==> src/rtl/sap_pkg.sv <==
// Shared SAP-1 definitions: opcodes, control-word bit positions, bus widths and memory FSM states.
// The CLEAR state exists only when MEM_CLEAR_ON_RESET_EN is defined.
package sap_pkg;

    localparam int SAP_ADDR_W = 4;
    localparam int SAP_DATA_W = 8;

    localparam logic [3:0] OP_HLT = 4'h0;
    localparam logic [3:0] OP_NOP = 4'h1;
    localparam logic [3:0] OP_ADD = 4'h2;
    localparam logic [3:0] OP_SUB = 4'h3;
    localparam logic [3:0] OP_LDA = 4'h4;
    localparam logic [3:0] OP_OUT = 4'h5;
    localparam logic [3:0] OP_STA = 4'h6;
    localparam logic [3:0] OP_JMP = 4'h7;

    // Control-word bit positions; names ending in _N are active-low strobes
    localparam int CW_CP    = 0;
    localparam int CW_EP    = 1;
    localparam int CW_LMA_N = 2;
    localparam int CW_LMD_N = 3;
    localparam int CW_CE_N  = 4;
    localparam int CW_LR_N  = 5;
    localparam int CW_LI_N  = 6;
    localparam int CW_EI_N  = 7;
    localparam int CW_LA_N  = 8;
    localparam int CW_EA    = 9;
    localparam int CW_SU    = 10;
    localparam int CW_EU    = 11;
    localparam int CW_LB_N  = 12;
    localparam int CW_LO_N  = 13;
    localparam int CW_HLT   = 14;

    typedef enum logic [1:0] {
        ST_RUN       = 2'd0,
        ST_PROG      = 2'd1,
        ST_PROG_FULL = 2'd2
`ifdef MEM_CLEAR_ON_RESET_EN
        ,
        ST_CLEAR     = 2'd3
`endif
    } mem_state_t;

endpackage

==> src/rtl/sap_ram16x8.sv <==
// Program/data RAM: flop array with a combinational read port and one synchronous write port.
module sap_ram16x8 #(
    parameter int ADDR_W = 4,
    parameter int DATA_W = 8
) (
    input  logic              clk,
    input  logic [ADDR_W-1:0] raddr,
    output logic [DATA_W-1:0] rdata,
    input  logic [ADDR_W-1:0] waddr,
    input  logic [DATA_W-1:0] wdata,
    input  logic              we
);

    localparam int DEPTH = 2 ** ADDR_W;

    logic [DATA_W-1:0] mem [DEPTH];

    always_ff @(posedge clk) begin
        if (we)
            mem[waddr] <= wdata;
    end

    assign rdata = mem[raddr];

endmodule

==> src/rtl/sap_memory_unit.sv <==
// SAP memory stage: MAR registers, 16x8 RAM and a valid/ready programming port.
// Defining MEM_CLEAR_ON_RESET_EN adds a CLEAR state that zeroes the RAM after reset.
module sap_memory_unit
    import sap_pkg::*;
#(
    parameter int ADDR_W = SAP_ADDR_W,
    parameter int DATA_W = SAP_DATA_W
) (
    input  logic              clk,
    input  logic              rst_n,
    input  logic [DATA_W-1:0] bus_in,
    input  logic              mar_addr_load_n,
    input  logic              mar_mem_load_n,
    input  logic              ram_en_n,
    input  logic              ram_load_n,
    output logic [DATA_W-1:0] bus_out,
    output logic              bus_oe,
    input  logic              prog_mode,
    input  logic              prog_valid,
    input  logic [DATA_W-1:0] prog_data,
    output logic              prog_ready,
    output logic              prog_done,
    output logic              mem_busy,
    output logic [ADDR_W-1:0] mar_addr_q
);

    localparam logic [ADDR_W-1:0] PTR_MAX = '1;

`ifdef MEM_CLEAR_ON_RESET_EN
    localparam mem_state_t RESET_STATE = ST_CLEAR;
`else
    localparam mem_state_t RESET_STATE = ST_RUN;
`endif

    mem_state_t        state, state_next;
    logic [DATA_W-1:0] mar_data_q;
    logic [ADDR_W-1:0] ptr_q;
    logic [ADDR_W-1:0] waddr;
    logic [DATA_W-1:0] wdata;
    logic              we;

    always_ff @(posedge clk) begin
        if (!rst_n) begin
            state      <= RESET_STATE;
            mar_addr_q <= '0;
            mar_data_q <= '0;
            ptr_q      <= '0;
        end else begin
            state <= state_next;
            if (state == ST_RUN) begin
                if (!mar_addr_load_n)
                    mar_addr_q <= bus_in[ADDR_W-1:0];
                if (!mar_mem_load_n)
                    mar_data_q <= bus_in;
                if (prog_mode)
                    ptr_q <= '0;
            end else if (state == ST_PROG) begin
                // Stop at the last address; PROG_FULL takes over from there
                if (prog_valid && ptr_q != PTR_MAX)
                    ptr_q <= ptr_q + 1'b1;
            end
`ifdef MEM_CLEAR_ON_RESET_EN
            else if (state == ST_CLEAR) begin
                ptr_q <= ptr_q + 1'b1;
            end
`endif
        end
    end

    // The RAM write port belongs to the CPU in RUN and to the pointer otherwise
    always_comb begin
        state_next = state;
        waddr      = mar_addr_q;
        wdata      = mar_data_q;
        we         = 1'b0;
        bus_oe     = 1'b0;
        prog_ready = 1'b0;
        prog_done  = 1'b0;
        mem_busy   = 1'b1;
        case (state)
            ST_RUN: begin
                mem_busy = 1'b0;
                bus_oe   = ~ram_en_n;
                we       = ~ram_load_n;
                if (prog_mode)
                    state_next = ST_PROG;
            end
            ST_PROG: begin
                prog_ready = 1'b1;
                waddr      = ptr_q;
                wdata      = prog_data;
                we         = prog_valid;
                if (!prog_mode)
                    state_next = ST_RUN;
                else if (prog_valid && ptr_q == PTR_MAX)
                    state_next = ST_PROG_FULL;
            end
            ST_PROG_FULL: begin
                prog_done = 1'b1;
                if (!prog_mode)
                    state_next = ST_RUN;
            end
`ifdef MEM_CLEAR_ON_RESET_EN
            ST_CLEAR: begin
                waddr = ptr_q;
                wdata = '0;
                we    = 1'b1;
                if (ptr_q == PTR_MAX)
                    state_next = ST_RUN;
            end
`endif
            default: state_next = RESET_STATE;
        endcase
    end

    sap_ram16x8 #(
        .ADDR_W(ADDR_W),
        .DATA_W(DATA_W)
    ) u_ram (
        .clk   (clk),
        .raddr (mar_addr_q),
        .rdata (bus_out),
        .waddr (waddr),
        .wdata (wdata),
        .we    (we & rst_n)
    );

endmodule

==> config.mk <==
export PLATFORM = asap7
export DESIGN_NAME = sap_memory_unit
export DESIGN_NICKNAME = d
export VERILOG_FILES = /design/src/rtl/sap_pkg.sv /design/src/rtl/sap_ram16x8.sv /design/src/rtl/sap_memory_unit.sv
export SDC_FILE = /design/constraint.sdc
export NUM_CORES = 1
export LEC_CHECK = 0
export BUFFER_PORTS_ARGS = -buffer_cell BUFx2_ASAP7_75t_R
export CORE_ASPECT_RATIO = 1.75
export CORE_UTILIZATION = 47
export CORNER = BC
export DETAILED_ROUTE_END_ITERATION = 10
export PLACE_DENSITY = 0.76
export SLEW_MARGIN = 5
export SYNTH_ARGS = -nofsm -noshare
export SYNTH_HDL_FRONTEND = slang
export SYNTH_SLANG_ARGS = --single-unit
==> constraint.sdc <==
# times in ps, capacitances in fF
create_clock -name clk -period 350 [get_ports clk]
set_clock_uncertainty 15 [all_clocks]
set_input_delay 87.5 -clock clk [delete_from_list [all_inputs] [get_ports clk]]
set_output_delay 87.5 -clock clk [all_outputs]
set_load 0.5 [all_outputs]
==> asap7_excerpts/config.mk <==
# Excerpt of asap7/config.mk
# A value set with ?= is a default, which the design's own settings replace.
export DONT_USE_CELLS          = *x1p*_ASAP7* *xp*_ASAP7*
export DONT_USE_CELLS          += SDF* ICG*
export PLACE_DENSITY ?= 0.60
export MIN_ROUTING_LAYER       ?= M2
export MIN_CLK_ROUTING_LAYER   ?= M4
export MAX_ROUTING_LAYER       ?= M7
==> asap7_excerpts/tech.lef <==
# Excerpt of asap7/lef/asap7_tech_1x_201209.lef
LAYER M2
  TYPE ROUTING ;
  DIRECTION HORIZONTAL ;
  WIDTH 0.018 ;
  PITCH 0.045 0.036 ;
END M2
LAYER M3
  TYPE ROUTING ;
  DIRECTION VERTICAL ;
  PITCH 0.036 ;
  WIDTH 0.018 ;
END M3
LAYER M4
  TYPE ROUTING ;
  DIRECTION HORIZONTAL ;
  PITCH 0.048 ;
  WIDTH 0.024 ;
END M4
LAYER M5
  TYPE ROUTING ;
  DIRECTION VERTICAL ;
  PITCH 0.048 ;
  WIDTH 0.024 ;
END M5
LAYER M6
  TYPE ROUTING ;
  DIRECTION HORIZONTAL ;
  PITCH 0.064 ;
  WIDTH 0.032 ;
END M6
LAYER M7
  TYPE ROUTING ;
  DIRECTION VERTICAL ;
  PITCH 0.064 ;
  WIDTH 0.032 ;
  TYPE ROUTING ;
  DIRECTION VERTICAL ;
END M7
# Excerpt of asap7/lef/asap7sc7p5t_28_R_1x_220121a.lef
SITE asap7sc7p5t
  CLASS CORE ;
  SIZE 0.054 BY 0.270 ;
END asap7sc7p5t
==> asap7_excerpts/setRC.tcl <==
# Excerpt of asap7/setRC.tcl
# kohm/um and fF/um, for estimates until the routed wires are extracted.
set_layer_rc -layer M2 -resistance 4.62311E-02 -capacitance 1.84542E-01
set_layer_rc -layer M3 -resistance 3.63251E-02 -capacitance 1.53955E-01
set_layer_rc -layer M4 -resistance 2.03083E-02 -capacitance 1.89434E-01
set_layer_rc -layer M5 -resistance 1.93005E-02 -capacitance 1.71593E-01
set_layer_rc -layer M6 -resistance 1.18619E-02 -capacitance 1.76146E-01
set_layer_rc -layer M7 -resistance 1.25311E-02 -capacitance 1.47030E-01
set_wire_rc -signal -resistance 3.23151E-02 -capacitance 1.73323E-01
set_wire_rc -clock -resistance 5.13971E-02 -capacitance 1.44549E-01
==> asap7_excerpts/cells.lib <==
/* Excerpt of the cell library that the flow read, with its values unchanged. It holds, for a
   selection of cell families, the type with the most total area after synthesis. It also covers
   part of the worst setup path after layout. Some of that path's arcs have their delay table, with
   only the index points near the path's slews and loads. Of an arc's conditions, only those that
   set its delay on the path are kept. The other tables are samples, cut to their first index
   points. All files have the units and conditions of the first. Other cells, attributes and tables
   are omitted. */
/* asap7/lib/NLDM/asap7sc7p5t_AO_RVT_FF_nldm_211120.lib.gz */
library (asap7sc7p5t_AO_RVT_FF_nldm_211120) {
  delay_model : table_lookup;
  capacitive_load_unit (1,ff);
  leakage_power_unit : "1pW";
  time_unit : "1ps";
  voltage_unit : "1V";
  nom_temperature : 0;
  nom_voltage : 0.77;
  operating_conditions (PVT_0P77V_0C) {
    process : 1;
    temperature : 0;
    voltage : 0.77;
  }
  power_lut_template (power_template_7x7_x1) {
    variable_1 : input_transition_time;
    variable_2 : total_output_net_capacitance;
  }
  cell (AOI21x1_ASAP7_75t_R) {
    area : 0.11664;
    leakage_power () {
      value : 80.7926;
    }
    pin (Y) {
      direction : output;
      function : "(!A1 * !B) + (!A2 * !B)";
      max_capacitance : 23.04;
      internal_power () {
        related_pin : "B";
        when : "(!A1 * !A2)";
        rise_power (power_template_7x7_x1) {
          index_1 ("5, 10, 20");
          index_2 ("0.36, 0.72");
          values ( \
            "0.3248, 0.329582", \
            "0.319334, 0.321987", \
            "0.323579, 0.324528" \
          );
        }
      }
    }
    pin (A1) {
      direction : input;
      capacitance : 1.23979;
      rise_capacitance : 1.22328;
      fall_capacitance : 1.23979;
    }
    pin (A2) {
      direction : input;
      capacitance : 1.08977;
      rise_capacitance : 1.08884;
      fall_capacitance : 1.08977;
    }
    pin (B) {
      direction : input;
      capacitance : 1.24162;
      rise_capacitance : 1.24162;
      fall_capacitance : 1.23913;
    }
  }
}
/* asap7/lib/NLDM/asap7sc7p5t_INVBUF_RVT_FF_nldm_220122.lib.gz */
library (asap7sc7p5t_INVBUF_RVT_FF_nldm_211120) {
  lu_table_template (delay_template_7x7_x1) {
    variable_1 : input_net_transition;
    variable_2 : total_output_net_capacitance;
  }
  cell (BUFx3_ASAP7_75t_R) {
    area : 0.08748;
    pin (Y) {
      direction : output;
      function : "A";
      max_capacitance : 92.16;
      timing () {
        related_pin : "A";
        timing_sense : positive_unate;
        timing_type : combinational;
        cell_fall (delay_template_7x7_x1) {
          index_1 ("10, 20");
          index_2 ("1.44, 2.88");
          values ( \
            "13.7892, 15.4008", \
            "16.8735, 18.4813" \
          );
        }
      }
    }
    pin (A) {
      direction : input;
      capacitance : 0.693513;
      rise_capacitance : 0.693366;
      fall_capacitance : 0.693513;
    }
  }
}
/* asap7/lib/NLDM/asap7sc7p5t_OA_RVT_FF_nldm_211120.lib.gz */
library (asap7sc7p5t_OA_RVT_FF_nldm_211120) {
  lu_table_template (delay_template_7x7_x1) {
    variable_1 : input_net_transition;
    variable_2 : total_output_net_capacitance;
  }
  cell (OA211x2_ASAP7_75t_R) {
    area : 0.11664;
    pin (Y) {
      direction : output;
      function : "(A1 * B * C) + (A2 * B * C)";
      max_capacitance : 92.16;
      timing () {
        related_pin : "B";
        timing_sense : positive_unate;
        timing_type : combinational;
        when : "(A1 * A2 * C)";
        cell_fall (delay_template_7x7_x1) {
          index_1 ("40, 80");
          index_2 ("1.44, 2.88, 5.76");
          values ( \
            "37.2423, 40.0897, 44.6696", \
            "48.6831, 51.7503, 56.5542" \
          );
        }
      }
    }
    pin (A1) {
      direction : input;
      capacitance : 0.541166;
      rise_capacitance : 0.536639;
      fall_capacitance : 0.541166;
    }
    pin (A2) {
      direction : input;
      capacitance : 0.570419;
      rise_capacitance : 0.570067;
      fall_capacitance : 0.570419;
    }
    pin (B) {
      direction : input;
      capacitance : 0.437017;
      rise_capacitance : 0.437017;
      fall_capacitance : 0.430291;
    }
    pin (C) {
      direction : input;
      capacitance : 0.447261;
      rise_capacitance : 0.447261;
      fall_capacitance : 0.439142;
    }
  }
  cell (OA33x2_ASAP7_75t_R) {
    area : 0.1458;
    pin (Y) {
      direction : output;
      function : "(A1 * B1) + (A1 * B2) + (A1 * B3) + (A2 * B1) + (A2 * B2) + (A2 * B3) + (A3 * B1) + (A3 * B2) + (A3 * B3)";
      max_capacitance : 92.16;
      timing () {
        related_pin : "A3";
        timing_sense : positive_unate;
        timing_type : combinational;
        when : "(!A1 * !A2 * B1 * B2 * B3)";
        cell_fall (delay_template_7x7_x1) {
          index_1 ("5, 10, 20");
          index_2 ("1.44, 2.88, 5.76");
          values ( \
            "28.3322, 31.3823, 36.2283", \
            "29.5233, 32.5743, 37.414", \
            "32.1521, 35.2002, 40.0482" \
          );
        }
      }
    }
    pin (A1) {
      direction : input;
      capacitance : 0.578531;
      rise_capacitance : 0.577624;
      fall_capacitance : 0.578531;
    }
    pin (A2) {
      direction : input;
      capacitance : 0.549407;
      rise_capacitance : 0.548142;
      fall_capacitance : 0.549407;
    }
    pin (A3) {
      direction : input;
      capacitance : 0.613542;
      rise_capacitance : 0.613542;
      fall_capacitance : 0.606359;
    }
    pin (B1) {
      direction : input;
      capacitance : 0.612837;
      rise_capacitance : 0.605274;
      fall_capacitance : 0.612837;
    }
    pin (B2) {
      direction : input;
      capacitance : 0.593412;
      rise_capacitance : 0.585787;
      fall_capacitance : 0.593412;
    }
    pin (B3) {
      direction : input;
      capacitance : 0.648884;
      rise_capacitance : 0.648884;
      fall_capacitance : 0.648572;
    }
  }
}
/* asap7/lib/NLDM/asap7sc7p5t_SIMPLE_RVT_FF_nldm_211120.lib.gz */
library (asap7sc7p5t_SIMPLE_RVT_FF_nldm_250407) {
  lu_table_template (delay_template_7x7) {
    variable_1 : input_net_transition;
    variable_2 : total_output_net_capacitance;
  }
  cell (AND3x1_ASAP7_75t_R) {
    area : 0.08748;
    cell_leakage_power : 64.4823;
    leakage_power () {
      value : 64.4823;
    }
    pin (Y) {
      direction : output;
      function : "(A * B * C)";
      max_capacitance : 46.08;
      timing () {
        related_pin : "A";
        timing_sense : positive_unate;
        timing_type : combinational;
        cell_fall (delay_template_7x7) {
          index_1 ("10, 20");
          index_2 ("1.44, 2.88");
          values ( \
            "13.7837, 17.2888", \
            "16.2625, 19.8274" \
          );
        }
      }
    }
    pin (A) {
      direction : input;
      capacitance : 0.653322;
      rise_capacitance : 0.652422;
      fall_capacitance : 0.653322;
    }
    pin (B) {
      direction : input;
      capacitance : 0.612447;
      rise_capacitance : 0.612447;
      fall_capacitance : 0.601276;
    }
    pin (C) {
      direction : input;
      capacitance : 0.645417;
      rise_capacitance : 0.645417;
      fall_capacitance : 0.633478;
    }
  }
}
/* asap7/lib/NLDM/asap7sc7p5t_SEQ_RVT_FF_nldm_220123.lib */
library (asap7sc7p5t_SEQ_RVT_FF_nldm_220123) {
  lu_table_template (delay_template_7x7) {
    variable_1 : input_net_transition;
    variable_2 : total_output_net_capacitance;
  }
  power_lut_template (passive_power_template_7x1) {
    variable_1 : input_transition_time;
  }
  cell (DFFHQNx1_ASAP7_75t_R) {
    area : 0.2916;
    leakage_power () {
      value : 150.698;
    }
    pin (QN) {
      direction : output;
      function : "IQN";
      max_capacitance : 46.08;
    }
    pin (CLK) {
      direction : input;
      capacitance : 0.52201;
      rise_capacitance : 0.517449;
      fall_capacitance : 0.52201;
      internal_power () {
        when : "(!D * !QN)";
        fall_power (passive_power_template_7x1) {
          index_1 ("5, 10, 20");
          values ( \
            "0.729938, 0.724046, 0.718802" \
          );
        }
      }
    }
    pin (D) {
      direction : input;
      capacitance : 0.62135;
      rise_capacitance : 0.62135;
      fall_capacitance : 0.619256;
    }
    ff (IQN,IQNN) {
      clocked_on : "CLK";
      next_state : "!D";
    }
  }
  cell (DFFHQNx2_ASAP7_75t_R) {
    area : 0.30618;
    pin (QN) {
      direction : output;
      function : "IQN";
      max_capacitance : 92.16;
      timing () {
        related_pin : "CLK";
        timing_sense : non_unate;
        timing_type : rising_edge;
        cell_fall (delay_template_7x7) {
          index_1 ("10, 20");
          index_2 ("2.88, 5.76");
          values ( \
            "45.5373, 52.0612", \
            "48.2708, 54.794" \
          );
        }
      }
    }
    pin (CLK) {
      direction : input;
      capacitance : 0.521959;
      rise_capacitance : 0.517415;
      fall_capacitance : 0.521959;
    }
    pin (D) {
      direction : input;
      capacitance : 0.621553;
      rise_capacitance : 0.621553;
      fall_capacitance : 0.619432;
    }
    ff (IQN,IQNN) {
      clocked_on : "CLK";
      next_state : "!D";
    }
  }
}
* Word level (Yosys, flattened, before mapping)
Memories as Yosys holds them, arrays and structs flattened. A register that Yosys moved wholly into a read port is not among the register bits.
Index checks and enable logic that the tools add are counted.
** Cells by class
- Add/subtract/negate cells :: 1
- Equal/unequal tests :: 7
- Mux-type cells :: 20
- Bitwise gates (word level) :: 5
- Reduce and logical (&&, ||, !) cells :: 9
** Operators by type and width (number)
- $mux 4 :: 7
- $mux 2 :: 4
- $mux 8 :: 1
- $mux 1 :: 6
- $pmux 2 s3 :: 1
- $reduce_and 3->1 :: 2
- $add 4x1->4 const B :: 1
- $eq 4x4->1 const B :: 1
- $ne 2x2->1 const B :: 2
- $ne 4x4->1 const B :: 1
- $not 1->1 :: 4
- $reduce_and 2->1 :: 2
- $reduce_bool 2->1 :: 2
- $ne 3x2->1 const B :: 1
- $eq 2x1->1 const B :: 1
- $eq 2x2->1 const B :: 1
- $logic_and 1x1->1 :: 2
- $logic_not 2->1 :: 1
- $pmux 1 s2 :: 1
- $and 1x1->1 :: 1
** Word-level totals
- Register bits :: 18
- RAM bits :: 128
- Bits of input ports :: 24
- Output and inout port bits :: 16
- Word-level logic and storage cells :: 47
- Memories kept :: 1
** Memory list
- u_ram.mem :: words 16, width 8, read ports 1, clocked after memory_dff 1, wr ports 1, RTL line sap_ram16x8.sv:16 : logic [DATA_W-1:0] mem [DEPTH];

* Depth between registers and ports, before layout
- Depth after elaboration :: 5
- Mapped depth :: 8
- Mapped depth without buffers :: 6

* By module
Synthesis repeated with hierarchy kept, for this count alone.
** Unflattened totals
- Cells, all modules :: 825
- Area, all modules :: 106.201 sq um
** By module, submodules not included
- sap_ram16x8 :: times used 1, cells an instance 694, area each 90.250 sq um
- sap_memory_unit :: times used 1, cells an instance 131, area each 15.951 sq um

* Worst setup path after synthesis
OpenSTA, ideal clock, no wires.
- Kind :: reg2out
- Start :: reg with a tool-made name
- End :: out bus_out[4]
- Data arrival time :: 156.8 ps
- Setup slack :: 90.7 ps
- Cell stages (with the launch flop) :: 7
- Path buffers :: 2
- Path through :: DFFHQNx1 BUFx2 INVx1 BUFx2 OA211x2 OA33x2 AND3x1
** RTL lines
- end, declared :: RTL line sap_memory_unit.sv:16 : output logic [DATA_W-1:0] bus_out,

* Use of the excerpt's cells after synthesis
** Instances and area
- DFFHQNx1 :: number 150, area 43.740 sq um
- AOI21x1 :: number 128, area 14.930 sq um
- AND3x1 :: number 149, area 13.035 sq um
- OA211x2 :: number 83, area 9.681 sq um
- OA33x2 :: number 8, area 1.166 sq um
- other types (15) :: number 322, area 24.028 sq um
- total :: number 840, area 106.580 sq um

* Cell delays on the worst setup path of the routed design
Extracted parasitics: loads include the wires, and delays are computed at the effective capacitance, not at the whole load.
** Launch
- Kind :: reg2out
- Clock arrival at the launching flip-flop :: 61.9 ps
** Arcs
- DFFHQNx2 :: timing arc CLK->QN, transitions rise->fall, input wire delay 0.0 ps, input transition 12.7 ps, load 5.70 fF, cell delay 52.5 ps, output arrival 114.4 ps
- BUFx16f :: timing arc A->Y, transitions fall->fall, input wire delay 0.2 ps, input transition 28.9 ps, load 44.90 fF, cell delay 22.9 ps, output arrival 137.5 ps
- OA211x2 :: timing arc B->Y, transitions fall->fall, input wire delay 19.5 ps, input transition 65.7 ps, load 1.01 fF, cell delay 43.7 ps, output arrival 200.6 ps
- OA33x2 :: timing arc A3->Y, transitions fall->fall, input wire delay 0.1 ps, input transition 11.1 ps, load 0.81 fF, cell delay 28.5 ps, output arrival 229.2 ps
- AND3x1 :: timing arc A->Y, transitions fall->fall, input wire delay 0.0 ps, input transition 10.6 ps, load 1.62 fF, cell delay 14.2 ps, output arrival 243.5 ps
- BUFx3 :: timing arc A->Y, transitions fall->fall, input wire delay 0.3 ps, input transition 10.8 ps, load 0.78 fF, cell delay 13.3 ps, output arrival 257.1 ps
** At the end point
- Data arrival time :: 257.2 ps
- Required time :: 247.5 ps
- Setup slack :: -9.7 ps

==> out/results.ini <==
[status]
status = complete, but fails checks
violations = setup timing

[detailed_routing]
totalWireLength_mm = 2.32
m3_length_mm = 1.30
drtAntennaViolNets = 0
wl_m4_um = 187
route.detailed.drc = 0
wl_per_cell_um = 2.29
dr.pass1.iters = 4
drt_iter0_drc = 165
vias = 7593
detail_route.vias_per_cell = 7.49
wl_m2_um = 771

[clock_tree]
numCtsBuffers = 17
cts_buffer_depth = 2
cts_tree = done
cts.sinks = 150
holdBufCountCts = 0
clk_pin_slew_ps = 13
cts_htree_levels = 4
clk_latency_ps = 63
ctsRootBufferMaster = BUFx4

[setup_path]
critPathMaxStageDelay_ps = 52
cpMaxStageDelayCell = DFFHQNx2
endpoint_kind = output port
start_kind = flip-flop
crit_type = reg2out
cp.arrival_ps = 257
reg2reg_slack_ps = 58
path_cells = BUFx16f -> OA211x2 -> OA33x2 -> AND3x1 -> BUFx3
path_buf_inv = 2
path_delay_family = compound AO/OA/AOI/OAI gates
required_ps = 248
cp_max_fo = 51

[logic_synthesis]
synth_area_leader_cell = DFFHQNx1
syn_avg_cell_area_um2 = 0.127
async_flop_share_pct = 0
ys_seq_area_share_pct = 41.0
synthFlopType = DFFHQNx1
ys_warn_count = 1
ys_top_cells_by_count = 150 x DFFHQNx1, 149 x AND3x1, 128 x AOI21x1
synth.distinct_cells = 20
ys_ff_latch = 150
syn-cell-area_um2 = 107
synth.most_common_cell = DFFHQNx1
synth.area.top_cells = DFFHQNx1 41%, AOI21x1 14%, AND3x1 12%
synth_top_area_share_pct = 41.0
synth_cells = 840
synth_nets = 864

[sta]
fin_hold_ws_ps = 21.1
setup_violations = 7
fin_crit_ps = 360
tightestPinTransition_ps = 130
fin_setup_tns_ps = -42.6
max_slew_margin_pct = 59.4
fmax_mhz = 2780
slew_violations = 0
hold_violations = 0
fin_ws_ps = -9.67
period_share_pct = 103
rsz0062_at_grt = true

[pwr]
p_leak_nw = 77.9
vdd_drop_max_uv = 4760
power_density_nw_per_um2 = 18600

[layout]
multiInputGateArea_um2 = 54.1
seqCellArea_um2 = 43.8
fill_cells = 1122
area_delta_synth_final_pct = 12.0
drive_above_1_share_pct = 24.7
antenna_cells = 0
fin_nets = 880

[place]
gp_congestion = 0.548
port-buffer-count = 39
post-dp-hpwl_mm = 1.60

[floorplan]
die_h_um = 21.9
dieArea_um2 = 293
dieWidth_um = 13.4
core_um2 = 224
rows = 73
start_util_pct = 47.7
num_io_pins = 40

[global_route]
grt_max_degree = 81
grt_pass1_wl_mm = 3.48
grt_util_all_layers_pct = 9.39
grt_pass1_vias = 6851
grt_overflow = 0

[job]
maxCapViolCount = 0

[worst_hold_path]
holdCritPathClass = reg2reg

## cell type report
type	count	area share, %
clock buffer	26	4.66
clock inverter	5	0.427
inverter	87	3.25
multi-input combinational	532	45.3
sequential	150	36.7
tap	146	3.57
timing repair buffer	68	6.17
## power breakdown
group	switching, mW	internal (mW)	total [mW]
combinational	0.210	0.242	0.452
sequential	0.134	0.912	1.05
clock	0.271	0.457	0.727
## cells in the final DEF (no fill, tap or decap), types with 3 or more instances in the layout
cell type | synthesis | final
AND4x1 | 10 | 10
BUFx3 | 0 | 22
NAND2x1 | 98 | 94
OR4x1 | 9 | 9
AOI21x1 | 128 | 128
AND3x1 | 149 | 149
BUFx24 | 0 | 4
OA21x2 | 9 | 9
NOR2x1 | 6 | 6
NAND2x2 | 0 | 4
AO21x1 | 10 | 10
OR3x1 | 12 | 12
DFFHQNx1 | 150 | 148
OR2x2 | 4 | 4
INVx1 | 86 | 84
BUFx10 | 0 | 17
BUFx16f | 0 | 4
OA33x2 | 8 | 8
BUFx2 | 71 | 34
BUFx4f | 0 | 3
BUFx8 | 0 | 3
OA211x2 | 83 | 83
INVx3 | 1 | 3
BUFx6f | 0 | 4
## per-stage QoR
step | cells | power (mW) | instance area, µm² | utilization, % | setup slack, ps
3_5_place_dp | 972 | 1.49 | 111 | 49.4 | 61.2
3_3_place_gp | 972 | 1.49 | 111 | 49.4 | 63.9
2_1_floorplan | 840 | 1.42 | 107 | - | 90.7
5_1_grt | 1014 | 2.28 | 119 | 53.4 | -10.5
6_report | 1014 | 2.23 | 119 | 53.4 | -9.67
4_1_cts | 1003 | 2.20 | 117 | 52.2 | 1.33
## repair_timing
action,in CTS,in global routing
pin swaps,0,14
endpoints found under the setup margin,3,8
gates cloned,0,7
gates resized for setup,3,19
hold endpoints to repair,0,0
setup buffers,0,4
## sequential cells by signal, indices dropped and copies added, names as in the netlist, named ones only
signal	count
state	2
u_ram.mem	128
ptr_q	4
mar_data_q	8
mar_addr_q	4
## per-layer routing
layer | share of wire (%) | global-route usage, % | vias to the layer above
M7 | 0 | 0 | -
M6 | 0 | 0 | 0
M5 | 2.4 | 2.25 | 0
M4 | 8.1 | 2.45 | 34
M3 | 56 | 21.5 | 398
M2 | 33 | 18.9 | 4206
M1 | - | - | 2955
## worst paths after layout
path,start,to,cells past startpoint
max,flip-flop,bus_out[6],5
min,u_ram.mem[9][2],u_ram.mem[9][2],1
max reg2reg,state[1],u_ram.mem[2][1],5
min reg2reg,u_ram.mem[9][2],u_ram.mem[9][2],1
## kinds of logic after synthesis
kind of cell    share of synthesized area (%)
flops                                    41.0
compound gates                           26.4
simple gates                             24.1
buf+inv                                  8.45
Power figures use the tool's default switching activity.
